**src/rtl/mouse_pkg.sv**
```systemverilog
// mouse_pkg: shared screen constants, receiver states, packet bit positions and motion helpers.
// MOUSE_ACCEL_EN doubles deltas larger than 15 counts before they are applied.
package mouse_pkg;
  localparam int H_RES = 640;
  localparam int V_RES = 480;
  localparam int LBTN  = 0;
  localparam int SYNC  = 3;
  localparam int XSIGN = 4;
  localparam int YSIGN = 5;
  localparam int XOVF  = 6;
  localparam int YOVF  = 7;
  typedef enum logic [1:0] {IDLE, DATA, PARITY, STOP} rx_state_t;
  typedef struct packed {
    logic yovf;
    logic xovf;
    logic ysign;
    logic xsign;
    logic lbtn;
  } hdr_t;
  function automatic logic signed [10:0] delta(input logic ovf, input logic sgn, input logic [7:0] mag);
    logic signed [10:0] d;
    d = ovf ? 11'sd0 : {{3{sgn}}, mag};
`ifdef MOUSE_ACCEL_EN
    d = (d > 11'sd15 || d < -11'sd15) ? d <<< 1 : d;
`endif
    return d;
  endfunction
  // Sum is carried in 13 bits so an accelerated move near the right edge saturates instead of wrapping.
  function automatic logic [9:0] clamp(input logic signed [12:0] v, input int mx);
    return v < 13'sd0 ? 10'd0 : v > 13'(mx) ? 10'(mx) : v[9:0];
  endfunction
endpackage

```
**src/rtl/mouse_decoder_ps2_rx.sv**
```systemverilog
// ps2_rx: synchronizes and deglitches PS/2 clock/data, deserializes 11-bit frames with parity, stop and timeout checks.
module ps2_rx import mouse_pkg::*; #(
  parameter int FILTER_LEN  = 8,
  parameter int TIMEOUT_CYC = 100000
) (
  input  logic       clk,
  input  logic       rst,
  input  logic       ps2_clk,
  input  logic       ps2_data,
  output logic [7:0] rx_byte,
  output logic       byte_valid,
  output logic       byte_err
);
  localparam int FW = $clog2(FILTER_LEN);
  localparam int TW = $clog2(TIMEOUT_CYC + 1);
  logic [1:0] clk_s, dat_s;
  logic filt, par_ok, d, strobe, to, flip;
  logic [FW-1:0] fcnt;
  logic [TW-1:0] tcnt;
  logic [2:0] bcnt;
  rx_state_t state, nxt;
  assign d      = dat_s[1];
  assign flip   = clk_s[1] != filt && fcnt == FW'(FILTER_LEN - 1);
  assign strobe = flip && filt;
  assign to     = state != IDLE && !strobe && tcnt == TW'(TIMEOUT_CYC - 1);
  always_ff @(posedge clk or posedge rst)
    if (rst) state <= IDLE;
    else state <= nxt;
  always_comb
    nxt = to ? IDLE :
          !strobe ? state :
          state == IDLE ? (d ? IDLE : DATA) :
          state == DATA ? (bcnt == 3'd7 ? PARITY : DATA) :
          state == PARITY ? STOP : IDLE;
  always_comb begin
    byte_valid = state == STOP && strobe && d && par_ok;
    byte_err   = to || (state == STOP && strobe && !(d && par_ok));
  end
  always_ff @(posedge clk or posedge rst)
    if (rst) begin
      clk_s   <= '0;
      dat_s   <= '0;
      filt    <= 1'b0;
      fcnt    <= '0;
      tcnt    <= '0;
      bcnt    <= '0;
      par_ok  <= 1'b0;
      rx_byte <= '0;
    end else begin
      clk_s  <= {clk_s[0], ps2_clk};
      dat_s  <= {dat_s[0], ps2_data};
      fcnt   <= (clk_s[1] == filt || flip) ? '0 : fcnt + 1'b1;
      filt   <= flip ? clk_s[1] : filt;
      tcnt   <= (strobe || state == IDLE) ? '0 : tcnt + 1'b1;
      bcnt   <= state == IDLE ? 3'd0 : (state == DATA && strobe) ? bcnt + 3'd1 : bcnt;
      rx_byte <= (state == DATA && strobe) ? {d, rx_byte[7:1]} : rx_byte;
      par_ok <= (state == PARITY && strobe) ? ^{d, rx_byte} : par_ok;
    end
endmodule

```
**src/rtl/mouse_decoder.sv**
```systemverilog
// mouse_decoder: assembles 3-byte PS/2 mouse packets into a clamped absolute cursor and left-button click.
// Build with MOUSE_ACCEL_EN to double large motion deltas.
module mouse_decoder import mouse_pkg::*; #(
  parameter int X_MAX       = H_RES - 1,
  parameter int Y_MAX       = V_RES - 1,
  parameter int X_INIT      = 320,
  parameter int Y_INIT      = 240,
  parameter int FILTER_LEN  = 8,
  parameter int TIMEOUT_CYC = 100000
) (
  input  logic       clk,
  input  logic       reset,
  input  logic       ps2_clk,
  input  logic       ps2_data,
  output logic [9:0] x,
  output logic [8:0] y,
  output logic       click,
  output logic       click_pulse,
  output logic       packet_valid,
  output logic       err
);
  logic [7:0] rx_byte, b1;
  logic rx_valid, rx_err, commit;
  logic [1:0] idx;
  hdr_t hdr;
  logic signed [10:0] dx, dy;
  logic signed [12:0] xs, ys;
  ps2_rx #(.FILTER_LEN(FILTER_LEN), .TIMEOUT_CYC(TIMEOUT_CYC)) u_rx (
    .clk(clk), .rst(reset), .ps2_clk(ps2_clk), .ps2_data(ps2_data),
    .rx_byte(rx_byte), .byte_valid(rx_valid), .byte_err(rx_err)
  );
  // Byte 2 is used straight off the receiver so the commit lands one clk after its stop strobe.
  always_comb begin
    commit = rx_valid && idx == 2'd2;
    dx = delta(hdr.xovf, hdr.xsign, b1);
    dy = delta(hdr.yovf, hdr.ysign, rx_byte);
    xs = 13'(signed'({1'b0, x})) + 13'(dx);
    ys = 13'(signed'({2'b0, y})) - 13'(dy);
  end
  always_ff @(posedge clk or posedge reset)
    if (reset) begin
      idx          <= '0;
      hdr          <= '0;
      b1           <= '0;
      x            <= 10'(X_INIT);
      y            <= 9'(Y_INIT);
      click        <= 1'b0;
      click_pulse  <= 1'b0;
      packet_valid <= 1'b0;
      err          <= 1'b0;
    end else begin
      err          <= rx_err;
      packet_valid <= commit;
      click_pulse  <= commit && !click && hdr.lbtn;
      if (rx_err) idx <= '0;
      else if (rx_valid) begin
        if (idx == 2'd0 && rx_byte[SYNC]) begin
          hdr <= '{rx_byte[YOVF], rx_byte[XOVF], rx_byte[YSIGN], rx_byte[XSIGN], rx_byte[LBTN]};
          idx <= 2'd1;
        end
        if (idx == 2'd1) begin
          b1  <= rx_byte;
          idx <= 2'd2;
        end
        if (commit) begin
          idx   <= 2'd0;
          x     <= clamp(xs, X_MAX);
          y     <= 9'(clamp(ys, Y_MAX));
          click <= hdr.lbtn;
        end
      end
    end
endmodule

```
**config.mk**
```make
export PLATFORM = asap7
export DESIGN_NAME = mouse_decoder
export DESIGN_NICKNAME = d
export VERILOG_FILES = /design/src/rtl/mouse_pkg.sv /design/src/rtl/mouse_decoder_ps2_rx.sv /design/src/rtl/mouse_decoder.sv
export SDC_FILE = /design/constraint.sdc
export NUM_CORES = 1
export LEC_CHECK = 0
export BUFFER_PORTS_ARGS = -buffer_cell BUFx2_ASAP7_75t_R
export CORE_ASPECT_RATIO = 0.5
export CORE_MARGIN = 1
export CORE_UTILIZATION = 55
export CORNER = TC
export CTS_CLUSTER_SIZE = 28
export DETAILED_ROUTE_END_ITERATION = 10
export MAX_ROUTING_LAYER = M5
export PLACE_DENSITY = 0.74
export SETUP_SLACK_MARGIN = 5.0
export SKIP_LAST_GASP = 1
export SLEW_MARGIN = 0
export SYNTH_ARGS = -nofsm -noshare
export SYNTH_HDL_FRONTEND = slang
export SYNTH_SLANG_ARGS = --single-unit
```
**constraint.sdc**
```tcl
# times in ps, capacitances in fF
create_clock -name clk -period 600 [get_ports clk]
set_input_delay 30 -clock clk [delete_from_list [all_inputs] [get_ports clk]]
set_output_delay 30 -clock clk [all_outputs]
set_load 5 [all_outputs]
```
[Yosys cells after proc, flatten, opt, wreduce, memory -nomap -nowiden]
Cells that the tools add are included.
W data, S select, Z words.
Word-level totals
  flip-flop bits (word level): 77
  output and inout bits: 23
  logic and storage cells: 97
Cells by class
  $add $sub $neg: 5
  $lt $le $gt $ge: 4
  equal/unequal tests: 10
  muxes and demuxes: 22
  bitwise logic cells: 1
  reduce and logical (&&, ||, !) cells: 33
Operators by type and width (number)
  $lt A12 B1 Y1 const B: 2
  $mux W11: 2
  $mux W2: 11
  $mux W10: 2
  $mux W9: 2
  $add A17 B1 Y17 const B: 1
  $eq A17 B17 Y1 const B: 1
  $mux W17: 1
  $logic_and A1 B1 Y1: 15
  $add A11 B11 Y12: 1
  $gt A12 B10 Y1 const B: 1
  $gt A12 B11 Y1 const B: 1
  $sub A10 B11 Y12: 1
  $mux W3: 3
  $reduce_and A3 Y1: 3
  $reduce_xor A9 Y1: 1
  $reduce_bool A2 Y1: 4
  $add A3 B1 Y3 const B: 2
  $eq A2 B2 Y1 const B: 3
  $eq A3 B3 Y1 const B: 2
  $eq A2 B1 Y1 const B: 2
  $logic_not A2 Y1: 2
  $reduce_bool A4 Y1: 1
  $logic_not A1 Y1: 3
  other kinds (6): 8

[Depth between registers and ports, before layout]
Gate-level depths: netlist of the first run.
  depth after elaboration: 10
  depth in mapped cells: 13

[Cells and area by module]
A second synthesis of the first run with hierarchy kept.
Second synthesis, totals
  cell total of the unflattened synthesis: 558
  area, all modules: 76.560 um^2
By module, submodules not included
  mouse_decoder: instances 1, cells each 369, area each 47.852 um^2, sequential area each 14.405 um^2
  ps2_rx: instances 1, cells each 189, area each 28.708 um^2, sequential area each 14.784 um^2

[Worst setup path before layout of the first run]
Ideal clock, no wire load.
  kind: reg-to-reg
  start: reg hdr[4] in the netlist's numbering
  end: reg y[5]
  setup time: 28.0 ps
  arrival time: 446.0 ps
  slack: 126.1 ps
  stages on the path, launching flop included: 14
  buffers on the path: 2
  path through: DFFASRHQNx1 BUFx2 INVx1 BUFx2 OR3x1 FAx1 OR2x2 OA211x2 AO221x1 OA211x2 AO32x1 XOR2x2 NOR3x1 OAI22x1
Between the ends
  word-level cells in the longest chain between the ends: 5
  elaborated cells between the ends (all ways): 6
  classes of those cells: add/sub: 1; order compare: 2; mux: 3
RTL lines
  from (decl): RTL line mouse_decoder.sv:25  | hdr_t hdr;
  from (signal assigned): RTL line mouse_decoder.sv:58  | hdr <= '{rx_byte[YOVF], rx_byte[XOVF], rx_byte[YSIGN], rx_byte[XSIGN], rx_byte[LBTN]};
  $mux W11 (*): RTL line mouse_pkg.sv:22  | d = ovf ? 11'sd0 : {{3{sgn}}, mag};
  $sub A10 B11 Y12 (*): RTL line mouse_decoder.sv:38  | ys = 13'(signed'({2'b0, y})) - 13'(dy);
  $gt A12 B10 Y1: RTL line mouse_pkg.sv:30  | return v < 13'sd0 ? 10'd0 : v > 13'(mx) ? 10'(mx) : v[9:0];
  $mux W9: RTL line mouse_pkg.sv:30
  $mux W9 (*): RTL line mouse_pkg.sv:30
  to (signal assigned): RTL line mouse_decoder.sv:46  | y <= 9'(Y_INIT);
  to (signal assigned): RTL line mouse_decoder.sv:68  | y <= 9'(clamp(ys, Y_MAX));
  to (decl): RTL line mouse_decoder.sv:16  | output logic [8:0] y,
Mark *: on every way between the ends. The rest lies on a longest branch, timed or not.
A chain may end at the register's enable or synchronous reset.

[Worst setup path after layout of the first run]
  start: reg hdr[4] in the netlist's numbering
  end: reg y[2]
The elaborated chain is that of the path after synthesis.

==> summary.json, run 1 <==
{
  "final_layout": {
    "fin_area_um2": 83.2,
    "design.final.nets": 659,
    "antenna-diode-count": 0,
    "layout-area-overhead-vs-synth_pct": 9.71,
    "drive_gt1_frac": 0.319
  },
  "placement": {
    "place_area_um2": 81.3,
    "place.gp.congestion": 0.558,
    "io_buffers": 26,
    "hpwlAfterDp_um": 990,
    "preCtsSetupSlack_ps": 155
  },
  "global_routing": {
    "grt.m4_usage": 0.0215,
    "grt_pass1_wl_um": 2200,
    "grt_max_degree": 46,
    "grtUsageTotal": 0.112,
    "global_route.usage.m3": 0.181,
    "global_route.peak_usage_layer": "M2",
    "grt_pass1_vias": 4749,
    "overflow_left_after_global_routing": 0,
    "m2_usage": 0.200
  },
  "timing": {
    "fmaxAchievable_mhz": 2220,
    "setup_repair_after_global_routing_missed_its_margin": "no",
    "slew_viol_final": 0,
    "setup_slack_ps": 150,
    "slew_headroom": 0.342,
    "period_share": 0.751,
    "final-setup-viol-count": 0,
    "final.setup_skew_ps": 4.57,
    "finalHoldWorstSlack_ps": 12.2,
    "min_period_ps": 450,
    "worstMarginPinSlew_ps": 210,
    "setup_tns_ps": 0,
    "hold_violations": 0
  },
  "synth": {
    "synth_comb_area_leader": "simple AND/OR/NAND/NOR gates",
    "mappedNetlistArea_um2": 75.8,
    "synthesis.yosys.warnings": 1,
    "ys_dominant_reg_cell": "DFFASRHQNx1",
    "synth_seq_cells": 77,
    "synth-xor-area-share": 0.0952,
    "synth.yosys.seq_area_share": 0.385,
    "async_reset_ff_frac": 1.00,
    "share_of_the_synthesized_area_in_compound_gates_ao_oa_aoi_oai": 0.207,
    "synth_simple_gate_area_share": 0.235,
    "yosys.area_share.adder": 0.0140,
    "post_synth.cell_area_avg_um2": 0.136,
    "syn-instance-count": 556,
    "yosysUniqueCellTypes": 36
  },
  "setup_path": {
    "critical_path.reg2reg.startpoint": "hdr[4]",
    "endpoint_kind": "register",
    "cp_max_fo": 15,
    "critical_path_class": "register to register",
    "arrival_ps": 495,
    "setup.worst_path.start_class": "register",
    "worstSetupStartpoint": "hdr[4]",
    "timing.critical_path.required_ps": 645
  },
  "routing": {
    "drt_first_iter_violations": 101,
    "post_drt_wl_per_cell_um": 1.87,
    "total_number_of_vias": 5287,
    "drc": 0,
    "vias_per_cell": 7.39,
    "detail_route.wirelength_um": 1340,
    "routed_antenna_nets": 0,
    "drt_first_pass_iters": 4
  },
  "floorplan": {
    "total_i_o_pin_count": 27,
    "floorplan.core_area_um2": 134,
    "initial_core_utilization": 0.565,
    "fp.dieW_um": 18.6,
    "die_footprint_um2": 192,
    "die_height_um": 10.3,
    "row_count": 30
  },
  "clock_network": {
    "clkSlewWorstSetupHoldPaths_ps": 22,
    "clk_root_buffer_cell": "BUFx4",
    "cts.path.max_buffers": 2,
    "postCtsSetupBuffers": 0,
    "cts.sinks": 77,
    "cts-buffers-inserted": 9,
    "htree_num_levels": 3,
    "worstSkewPairLatency_ps": 64,
    "tritoncts_clock_tree": "done"
  },
  "pwr": {
    "max_rail_drop_vdd_v": 0.00103,
    "p_per_area_nw_per_um2": 2430,
    "cellLeakagePower_uw": 0.0738
  },
  "hold_path": {
    "hp-class": "input pin to async pin"
  },
  "flow_run": {
    "maxCapViolations": 0
  },
  "status": {
    "status": "finished clean"
  }
}
cells in the mapped netlist, types with 4 or more instances:
| master | instances | share of area |
|---|---|---|
| DFFASRHQNx1 | 77 | 0.38 |
| INVx1 | 60 | 0.035 |
| OA21x2 | 46 | 0.062 |
| NAND2x1 | 45 | 0.052 |
| AO21x1 | 39 | 0.045 |
| XNOR2x2 | 32 | 0.068 |
| OR3x1 | 29 | 0.033 |
| AND3x1 | 28 | 0.032 |
| BUFx2 | 28 | 0.027 |
| AND2x2 | 25 | 0.029 |
| NOR2x1 | 18 | 0.021 |
| OR2x2 | 16 | 0.018 |
| XOR2x2 | 13 | 0.027 |
| OAI21x1 | 11 | 0.017 |
| AOI21x1 | 10 | 0.015 |
| OR4x1 | 10 | 0.013 |
| OR5x1 | 9 | 0.014 |
| AND4x1 | 8 | 0.011 |
| OA211x2 | 8 | 0.012 |
| OA22x2 | 8 | 0.015 |
| AO221x1 | 6 | 0.012 |
| AO22x1 | 5 | 0.0087 |
| MAJx2 | 5 | 0.0087 |
| AO32x1 | 4 | 0.0062 |
layer usage:
| metal | wire (um) | vias to the layer above |
|---|---|---|
| M1 | - | 2016 |
| M4 | 101 | 27 |
| M2 | 522 | 2991 |
| M6 | 0 | 0 |
| M7 | 0 | - |
| M5 | 18 | 0 |
| M3 | 692 | 253 |
metrics by stage:
stage	power, uW	std cells	util
floorplan	112	632	-
global placement	114	696	0.605
detailed placement	114	696	0.605
CTS	204	715	0.620
global route	210	715	0.620
finish	202	715	0.620
area by class of cell:
cell class | instances | area [um^2]
Inverter | 60 | 2.64
Fill cell | 758 | 51.1
Timing Repair Buffer | 39 | 2.95
Tie cell | 77 | 3.37
Clock inverter | 1 | 0.0875
Sequential cell | 77 | 29.2
Multi-Input combinational cell | 389 | 41.8
Tap cell | 60 | 1.75
Clock buffer | 12 | 1.37
critical path: stages, from the launching register on:
cell and delay, ps:
DFFASRHQNx1 63, INVx1 13, BUFx3 31, OR3x1 29, FAx1 34, OR2x2 33
OA211x2 34, AO221x1 36, OA211x2 36, AO32x1 31, XOR2x2 31, NOR3x1 29
OA21x2 31
path summary, 6_finish.rpt:
| check | to | slack (ps) | cells after the start |
|---|---|---|---|
| max reg2reg | y[2] | 150 | 12 |
| max | y[2] | 150 | 12 |
| min in group clk | u_rx.dat_s[0] | 17 | 4 |
| min reg2reg | u_rx.dat_s[1] | 47 | 1 |
| max in group asynchronous | u_rx.clk_s[1] | 459 | 3 |
| min | err | 12 | 2 |
placed cells by master (no fill, tap or decap), types with 2 or more instances in the layout:
| cell | netlist | routed |
|---|---|---|
| XNOR2x2 | 32 | 32 |
| AO221x1 | 6 | 6 |
| INVx1 | 60 | 59 |
| AND3x1 | 28 | 28 |
| BUFx4 | 0 | 9 |
| OA211x2 | 8 | 8 |
| TIEHIx1 | 1 | 77 |
| NAND2x1 | 45 | 45 |
| OAI22x1 | 2 | 2 |
| OR2x2 | 16 | 16 |
| OA22x2 | 8 | 8 |
| OR5x1 | 9 | 9 |
| XOR2x2 | 13 | 13 |
| OAI21x1 | 11 | 11 |
| AND5x1 | 2 | 2 |
| AO21x1 | 39 | 39 |
| BUFx3 | 1 | 7 |
| OA21x2 | 46 | 46 |
| MAJx2 | 5 | 5 |
| FAx1 | 2 | 2 |
| AND2x2 | 25 | 25 |
| AOI21x1 | 10 | 10 |
| OR4x1 | 10 | 10 |
| AND4x1 | 8 | 8 |
| AO32x1 | 4 | 4 |
| DFFASRHQNx1 | 77 | 77 |
| AO22x1 | 5 | 5 |
| NOR2x1 | 18 | 18 |
| NOR3x1 | 2 | 2 |
| OR3x1 | 29 | 29 |
| BUFx2 | 28 | 33 |
cell families (layout without fill, tap and decap cells):
group,count (synthesis),after routing
adders and majority gates,7,7
xor gates and xnor gates,45,45
AOI/OAI and AO/OA,143,143
and+or+nand+nor,194,194
buffers and inverters,89,112
DFF,77,77
other,1,77
power breakdown:
group	internal, uW	switching [uW]	total [uW]	leakage, uW
clock	41.9	48.4	90.3	0.00179
combinational	7.82	10.4	18.2	0.0610
sequential	89.8	4.04	93.8	0.0110
state kept, by name, indices dropped and copies added (netlist names), 2 cells and up:
signal and flops:
u_rx.dat_s 2, idx 2, u_rx.rx_byte 8, y 9, u_rx.state 2, u_rx.tcnt 17
u_rx.bcnt 3, u_rx.clk_s 2, u_rx.fcnt 3, b1 8, hdr 5, x 10
repair_timing:
| item | in CTS | in global routing |
|---|---|---|
| hold buffers | 6 | 0 |
| resized for setup | 0 | 0 |
| hold endpoints to repair | 2 | 0 |
(Power assumes the default switching activity.)
==> inputs of run 2 (changes only) <==
Clock period 600 ps to 420 ps, I/O delays scaled along.
==> run 2 against run 1 <==
  * First-iteration DRC count increased by 23%
  * Combinational power up 47%
  * Sequential share of layout area is 0.92 points lower
  * Hold slack worse by 11 ps
==> summary.json, run 2 (synthesis gave the netlist of run 1 again) <==
{
  "status": {
    "status": "finished clean"
  },
  "placement": {
    "hpwlAfterDp": {"value": 1010, "unit": "um", "change": "+2.5%"},
    "io_buffers": {"value": 26, "change": "unchanged"},
    "place.gp.congestion": {"value": 0.579, "change": "+3.9%"}
  },
  "routing": {
    "routed_antenna_nets": {"value": 0, "change": "unchanged"},
    "detail_route.wirelength": {"value": 1340, "unit": "um", "change": "+0.45%"},
    "vias_per_cell": {"value": 7.24, "change": "-2.0%"},
    "drc": {"value": 0, "change": "unchanged"},
    "total_number_of_vias": {"value": 5354, "change": "+1.3%"},
    "post_drt_wl_per_cell": {"value": 1.81, "unit": "um", "change": "-2.8%"},
    "drt_first_iter_violations": {"value": 124, "change": "+23%"},
    "drt_first_pass_iters": {"value": 3, "change": "-1"}
  },
  "pwr": {
    "p_sw_frac": {"value": 0.348, "change": "+0.0372"},
    "power.clock.fraction": {"value": 0.463, "change": "+0.017"},
    "p_int": {"value": 194, "unit": "uW", "change": "+39%"},
    "cellLeakagePower": {"value": 0.0784, "unit": "uW", "change": "+6.2%"},
    "max_rail_drop_vdd": {"value": 0.00135, "unit": "V", "change": "+31%"},
    "comb_power_share": {"value": 0.090, "change": "about the same"},
    "p_per_area": {"value": 3490, "unit": "nW/um^2", "change": "+43%"},
    "seq_power_share": {"value": 0.447, "change": "-0.017"},
    "power_switching": {"value": 104, "unit": "uW", "change": "+65%"}
  },
  "clock_network": {
    "htree_num_levels": {"value": 3, "change": "unchanged"},
    "cts.path.max_buffers": {"value": 2, "change": "unchanged"},
    "cts-resized-gates": {"value": 0, "change": "unchanged"},
    "clk_root_buffer_cell": "BUFx4",
    "postCtsSetupBuffers": {"value": 0, "change": "unchanged"},
    "holdBufCountCts": {"value": 7, "change": "+1"},
    "tritoncts_clock_tree": "done",
    "cts-buffers-inserted": {"value": 9, "change": "unchanged"},
    "clkSlewWorstSetupHoldPaths": {"value": 27, "unit": "ps", "change": "+5 ps"},
    "worstSkewPairLatency": {"value": 65, "unit": "ps", "change": "about the same"},
    "cts.sinks": {"value": 77, "change": "unchanged"}
  },
  "floorplan": {
    "initial_core_utilization": {"value": 0.565, "change": "unchanged"},
    "fp.dieW": {"value": 18.6, "unit": "um", "change": "unchanged"},
    "floorplan.core_area": {"value": 134, "unit": "um^2", "change": "unchanged"},
    "row_count": {"value": 30, "change": "unchanged"},
    "total_i_o_pin_count": {"value": 27, "change": "unchanged"},
    "die_height": {"value": 10.3, "unit": "um", "change": "unchanged"},
    "die_footprint": {"value": 192, "unit": "um^2", "change": "unchanged"}
  },
  "timing": {
    "period_share": {"value": 0.964, "change": "+0.213"},
    "finalHoldWorstSlack": {"value": 1.03, "unit": "ps", "change": "-11.2 ps"},
    "min_period": {"value": 405, "unit": "ps", "change": "-45.5 ps"},
    "setup_repair_after_global_routing_missed_its_margin": "no",
    "final.setup_skew": {"value": 4.68, "unit": "ps", "change": "+0.113 ps"},
    "slew_headroom": {"value": 0.501, "change": "+0.159"},
    "slew_viol_final": {"value": 0, "change": "unchanged"},
    "hold_violations": {"value": 0, "change": "unchanged"},
    "fmaxAchievable": {"value": 2470, "unit": "MHz", "change": "+11%"},
    "worstMarginPinSlew": {"value": 160, "unit": "ps", "change": "-50.8 ps"},
    "final-setup-viol-count": {"value": 0, "change": "unchanged"},
    "setup_tns": {"value": 0, "unit": "ps", "change": "unchanged"}
  },
  "setup_path": {
    "worst_path_max_delay_cell": "DFFASRHQNx1",
    "setup.worst_path.start_class": "register",
    "endpoint_kind": "register",
    "cp_max_fo": {"value": 4, "change": "-11"},
    "critical_path_cell_list": "INVx1 -> AND3x1 -> FAx1 -> AO21x1 -> AO221x1 -> AO21x1 -> OA21x2 -> XOR2x2 -> AND4x1 -> AO21x1",
    "arrival": {"value": 452, "unit": "ps", "change": "-43 ps"},
    "timing.critical_path.required": {"value": 468, "unit": "ps", "change": "-177 ps"},
    "worst-path-buf-inv": {"value": 1, "change": "-1"},
    "cpMostUsedCell": "AO21x1",
    "critical_path_class": "register to register",
    "maximum_cell_stage_delay_along_the_critical_path": {"value": 64, "unit": "ps", "change": "about the same"},
    "critPathTopFamily": "compound AO/OA/AOI/OAI gates"
  },
  "global_routing": {
    "overflow_left_after_global_routing": {"value": 0, "change": "unchanged"},
    "grt_pass1_wl": {"value": 2180, "unit": "um", "change": "-0.59%"},
    "grtUsageTotal": {"value": 0.112, "change": "-0.000206"},
    "grt_pass1_vias": {"value": 4736, "change": "-0.27%"},
    "grt_max_degree": {"value": 32, "change": "-30%"}
  },
  "final_layout": {
    "top_regs": "u_rx.tcnt: 17 flops, x: 10 flops, y: 9 flops",
    "layout-area-overhead-vs-synth_pct": 12.7,
    "layout.cells.most_common_list": "77 x DFFASRHQNx1, 77 x TIEHIx1, 56 x INVx1, 46 x OA21x2, 45 x NAND2x1",
    "antenna-diode-count": {"value": 0, "change": "unchanged"},
    "drive_gt1_frac": {"value": 0.349, "change": "+0.0300"},
    "largest-register": "u_rx.tcnt",
    "design.final.nets": {"value": 680, "change": "+3.2%"},
    "largest_register_ff_count": {"value": 17, "change": "unchanged"}
  },
  "flow_run": {
    "maxCapViolations": {"value": 0, "change": "unchanged"}
  },
  "hold_path": {
    "hp-class": "input pin to async pin"
  }
}
==> run 2: cell types whose count changed in the layout (fill, tap and decap cells not counted) <==
cell    delta
BUFx3     +20
INVx1      -3
NOR3x1     -1
INVx5      +3
BUFx10     -1
INVx6      +1
INVx3      +4
INVx2      +1
INVx4      -1
NOR3x2     +1
==> run 2: path summary, 6_finish.rpt <==
| path | slack (ps) | to | from | cells past startpoint |
|---|---|---|---|---|
| max in group asynchronous | 311 | u_rx.dat_s[1] | reset | 4 |
| worst min register to register | 44 | u_rx.clk_s[1] | u_rx.clk_s[0] | 1 |
| worst max register to register | 15 | x[8] | x[0] | 10 |
| worst max-delay path | 15 | x[8] | x[0] | 10 |
| min in group clk | 4 | u_rx.dat_s[0] | ps2_data | 4 |
| worst min-delay path | 1 | y[0] | reset | 3 |
==> run 2: power by group through the flow <==
stage | logic (uW) | registers [uW] | clock network (uW)
after floorplan | 22.6 | 137 | 0
after global placement | 25.4 | 137 | 0
after detailed placement | 25.5 | 138 | 0
after CTS | 26.7 | 133 | 140
after global routing | 28.4 | 134 | 146
final | 26.8 | 133 | 138
==> run 2: per-layer routing <==
layer | GRT usage | routed length (um)
M2 | 0.209 | 535
M3 | 0.174 | 675
M4 | 0.0228 | 115
M5 | 0.0131 | 15
M6 | - | 0
M7 | - | 0
==> run 2: final cells by class <==
class,instances,area (um^2)
fill,744,48.9
multi-input combinational,389,42.0
sequential,77,29.2
timing repair buffer,60,4.77
tie,77,3.37
inverter,60,2.71
tap,60,1.75
clock buffer,10,1.09
clock inverter,6,0.569
==> run 2: metrics by stage <==
stage	total power (uW)	area (um^2)	utilization	std cells	setup WS, ps
6_report	298	85.4	0.636	739	15.2
5_1_grt	309	85.4	0.636	739	5.35
4_1_cts	300	85.4	0.636	739	14.9
3_5_place_dp	163	83.3	0.620	716	19.1
3_3_place_gp	163	83.3	0.620	716	24.7
2_1_floorplan	160	79.5	-	632	-10.5
==> run 2: worst min-delay path: cells and delay by family <==
family	cells	cell delay, ps
buf+inv	3	81
==> inputs of run 3 (changes only) <==
==> constraint.sdc (replaced) <==
# times in ps, capacitances in fF
create_clock -name clk -period 420 [get_ports clk]
set_input_delay 84 -clock clk [delete_from_list [all_inputs] [get_ports clk]]
set_output_delay 84 -clock clk [all_outputs]
set_load 5 [all_outputs]
==> run 3 against run 2 <==
  * Register-to-register slack is essentially flat
  * Design area shrank 0.10%
  * Sequential power is essentially flat
==> summary.json, run 3 (synthesis gave the netlist of run 1 again) <==
{
  "placement": {
    "place.gp.congestion": {"value": 0.547, "change": "-5.7%"},
    "placed_cells": {"value": 716, "change": "unchanged"},
    "io_buffers": {"value": 26, "change": "unchanged"},
    "hpwlAfterDp": {"value": 992, "unit": "um", "change": "-2.2%"}
  },
  "final_layout": {
    "largest-register": "u_rx.tcnt",
    "largest_register_ff_count": {"value": 17, "change": "unchanged"},
    "layout.cells.most_common_list": "77 x DFFASRHQNx1, 77 x TIEHIx1, 56 x INVx1, 46 x OA21x2, 45 x NAND2x1",
    "num-fill-cells": {"value": 738, "change": "-0.81%"},
    "layout-area-overhead-vs-synth_pct": 12.5,
    "finish.cell_count_without_fillers": {"value": 735, "change": "-0.54%"},
    "top_regs": "u_rx.tcnt: 17 flops, x: 10 flops, y: 9 flops",
    "drive_gt1_frac": {"value": 0.345, "change": "-0.00386"},
    "design.final.nets": {"value": 676, "change": "-0.59%"},
    "antenna-diode-count": {"value": 0, "change": "unchanged"}
  },
  "setup_path": {
    "arrival": {"value": 455, "unit": "ps", "change": "+3 ps"},
    "critPathTopFamily": "compound AO/OA/AOI/OAI gates",
    "worst-path-stages": {"value": 10, "change": "unchanged"},
    "critical_path.reg2reg.startpoint": "hdr[4]",
    "setup.worst_path.start_class": "register",
    "worst_path_max_delay_cell": "DFFASRHQNx1",
    "timing.critical_path.required": {"value": 469, "unit": "ps", "change": "+2 ps"},
    "critical_path_class": "register to register",
    "r2r_slack": {"value": 14, "unit": "ps", "change": "about the same"},
    "maximum_cell_stage_delay_along_the_critical_path": {"value": 84, "unit": "ps", "change": "+19 ps"},
    "critical_path_cell_list": "NAND2x1 -> FAx1 -> OR2x2 -> OA211x2 -> AO221x1 -> OA211x2 -> AO32x1 -> XOR2x2 -> NOR3x2 -> OA21x2",
    "cpMostUsedCell": "OA211x2",
    "rr_worst_depth": {"value": 10, "change": "unchanged"},
    "cp_max_fo": {"value": 6, "change": "+2"},
    "endpoint_kind": "register",
    "worst-path-buf-inv": {"value": 0, "change": "-1"},
    "r2r-end": "y[2]"
  },
  "clock_network": {
    "holdBufCountCts": {"value": 0, "change": "-7"},
    "htree_num_levels": {"value": 3, "change": "unchanged"},
    "clkSlewWorstSetupHoldPaths": {"value": 27, "unit": "ps", "change": "about the same"},
    "cts.path.max_buffers": {"value": 2, "change": "unchanged"},
    "worstSkewPairLatency": {"value": 67, "unit": "ps", "change": "+3 ps"},
    "cts.sinks": {"value": 77, "change": "unchanged"},
    "tritoncts_clock_tree": "done",
    "cts-buffers-inserted": {"value": 9, "change": "unchanged"},
    "clk_root_buffer_cell": "BUFx4"
  },
  "floorplan": {
    "row_count": {"value": 30, "change": "unchanged"},
    "total_i_o_pin_count": {"value": 27, "change": "unchanged"},
    "floorplan.core_area": {"value": 134, "unit": "um^2", "change": "unchanged"},
    "initial_core_utilization": {"value": 0.565, "change": "unchanged"},
    "die_footprint": {"value": 192, "unit": "um^2", "change": "unchanged"},
    "fp.dieW": {"value": 18.6, "unit": "um", "change": "unchanged"},
    "die_height": {"value": 10.3, "unit": "um", "change": "unchanged"}
  },
  "pwr": {
    "p_sw_frac": {"value": 0.359, "change": "+0.0117"},
    "cellLeakagePower": {"value": 0.0785, "unit": "uW", "change": "about the same"},
    "p_int": {"value": 188, "unit": "uW", "change": "-3.4%"},
    "power_switching": {"value": 105, "unit": "uW", "change": "+1.7%"},
    "p_per_area": {"value": 3440, "unit": "nW/um^2", "change": "-1.5%"},
    "comb_power_share": {"value": 0.088, "change": "-0.002"},
    "seq_power_share": {"value": 0.455, "change": "+0.008"},
    "power.clock.fraction": {"value": 0.457, "change": "-0.006"},
    "max_rail_drop_vdd": {"value": 0.00138, "unit": "V", "change": "+2.4%"}
  },
  "hold_path": {
    "hold-path-cell-count": 1,
    "hold_crit_start": "ps2_clk",
    "hp-class": "input pin to register",
    "hold_end": "u_rx.clk_s[0]"
  },
  "timing": {
    "min_period": {"value": 406, "unit": "ps", "change": "+1.38 ps"},
    "finalHoldWorstSlack": {"value": 14.7, "unit": "ps", "change": "+13.7 ps"},
    "final.setup_skew": {"value": 6.21, "unit": "ps", "change": "+1.53 ps"},
    "period_share": {"value": 0.967, "change": "+0.00329"},
    "setup_repair_after_global_routing_missed_its_margin": "no",
    "fmaxAchievable": {"value": 2460, "unit": "MHz", "change": "-0.34%"},
    "final-setup-viol-count": {"value": 0, "change": "unchanged"},
    "slew_headroom": {"value": 0.575, "change": "+0.0737"},
    "hold_violations": {"value": 0, "change": "unchanged"},
    "worstMarginPinSlew": {"value": 136, "unit": "ps", "change": "-23.6 ps"},
    "slew_viol_final": {"value": 0, "change": "unchanged"}
  },
  "global_routing": {
    "grt_max_degree": {"value": 46, "change": "+44%"},
    "overflow_left_after_global_routing": {"value": 0, "change": "unchanged"},
    "grt_pass1_wl": {"value": 2200, "unit": "um", "change": "+0.92%"},
    "grt_pass1_vias": {"value": 4778, "change": "+0.89%"},
    "grtUsageTotal": {"value": 0.112, "change": "about the same"}
  },
  "routing": {
    "drt_first_iter_violations": {"value": 115, "change": "-7.3%"},
    "dr_wl_m4": {"value": 116, "unit": "um", "change": "+0.87%"},
    "drt_first_pass_iters": {"value": 3, "change": "unchanged"},
    "post_drt_wl_per_cell": {"value": 1.82, "unit": "um", "change": "+0.39%"},
    "wirelength_m2": {"value": 524, "unit": "um", "change": "-2.1%"},
    "total_number_of_vias": {"value": 5386, "change": "+0.60%"},
    "detail_route.wirelength": {"value": 1340, "unit": "um", "change": "-0.15%"},
    "routed-wl-m3": {"value": 678, "unit": "um", "change": "+0.44%"},
    "vias_per_cell": {"value": 7.33, "change": "+1.1%"},
    "routed_antenna_nets": {"value": 0, "change": "unchanged"},
    "drc": {"value": 0, "change": "unchanged"}
  },
  "status": {
    "status": "finished clean"
  },
  "flow_run": {
    "maxCapViolations": {"value": 0, "change": "unchanged"}
  }
}
## run 3: worst reg2reg max path: cells and delay by family (launching register included)
| family | cells | stage delay [ps] |
|---|---|---|
| AO/OA/AOI/OAI | 5 | 165 |
| XOR/XNOR | 1 | 34 |
| adder cells (fa/ha/maj) | 1 | 28 |
| flip-flops | 1 | 84 |
| AND/OR/NAND/NOR | 3 | 79 |
## run 3: area by class of cell
class	instances	area, um^2	area share
Clock buffer	10	0.991	0.0116
Timing Repair Buffer	56	4.58	0.0536
Inverter	60	2.71	0.0318
Tie cell	77	3.37	0.0395
Tap cell	60	1.75	0.0205
Clock inverter	6	0.773	0.00906
Multi-Input combinational cell	389	42.0	0.492
Sequential cell	77	29.2	0.342
## run 3: power by group through the flow
stage,Sequential [uW],Combinational [uW],Clock (uW)
finish,134,25.7,134
detailed placement,138,25.4,0
global route,134,27.3,141
CTS,134,25.5,135
global placement,138,25.3,0
floorplan,137,22.6,0
## run 3: how the worst max path moves through the flow
stage          startpoint  slack [ps]   end
3_3_place_gp       hdr[4]          13  y[5]
3_5_place_dp       hdr[4]           8  y[5]
6_report           hdr[4]          14  y[2]
4_1_cts            hdr[4]           9  y[2]
2_1_floorplan      hdr[4]         -11  y[5]
5_1_grt            hdr[4]           6  y[3]
## run 3: layer usage
metal / vias to the layer above / share of wire / GRT usage
M2: 3036 / 0.39 / 0.203
M4: 32 / 0.087 / 0.0223
M7: - / 0 / -
M1: 2052 / - / -
M6: 0 / 0 / -
M3: 266 / 0.51 / 0.177
M5: 0 / 0.014 / 0.0165
## run 3: through the flow
step           utilization  cell area [um^2]  total power [uW]  setup TNS [ps]  setup WS (ps)
6_report             0.636              85.3               293               0           13.8
5_1_grt              0.636              85.3               302               0           5.84
4_1_cts              0.634              85.1               294               0           8.69
3_5_place_dp         0.620              83.3               163               0           8.04
3_3_place_gp         0.620              83.3               163               0           12.9
2_1_floorplan            -              79.5               160           -48.9          -10.5
## run 3: timing repair
action / CTS / global route
setup endpoints to repair: 0 / 10
gates resized for setup: 0 / 0
setup buffers: 0 / 3
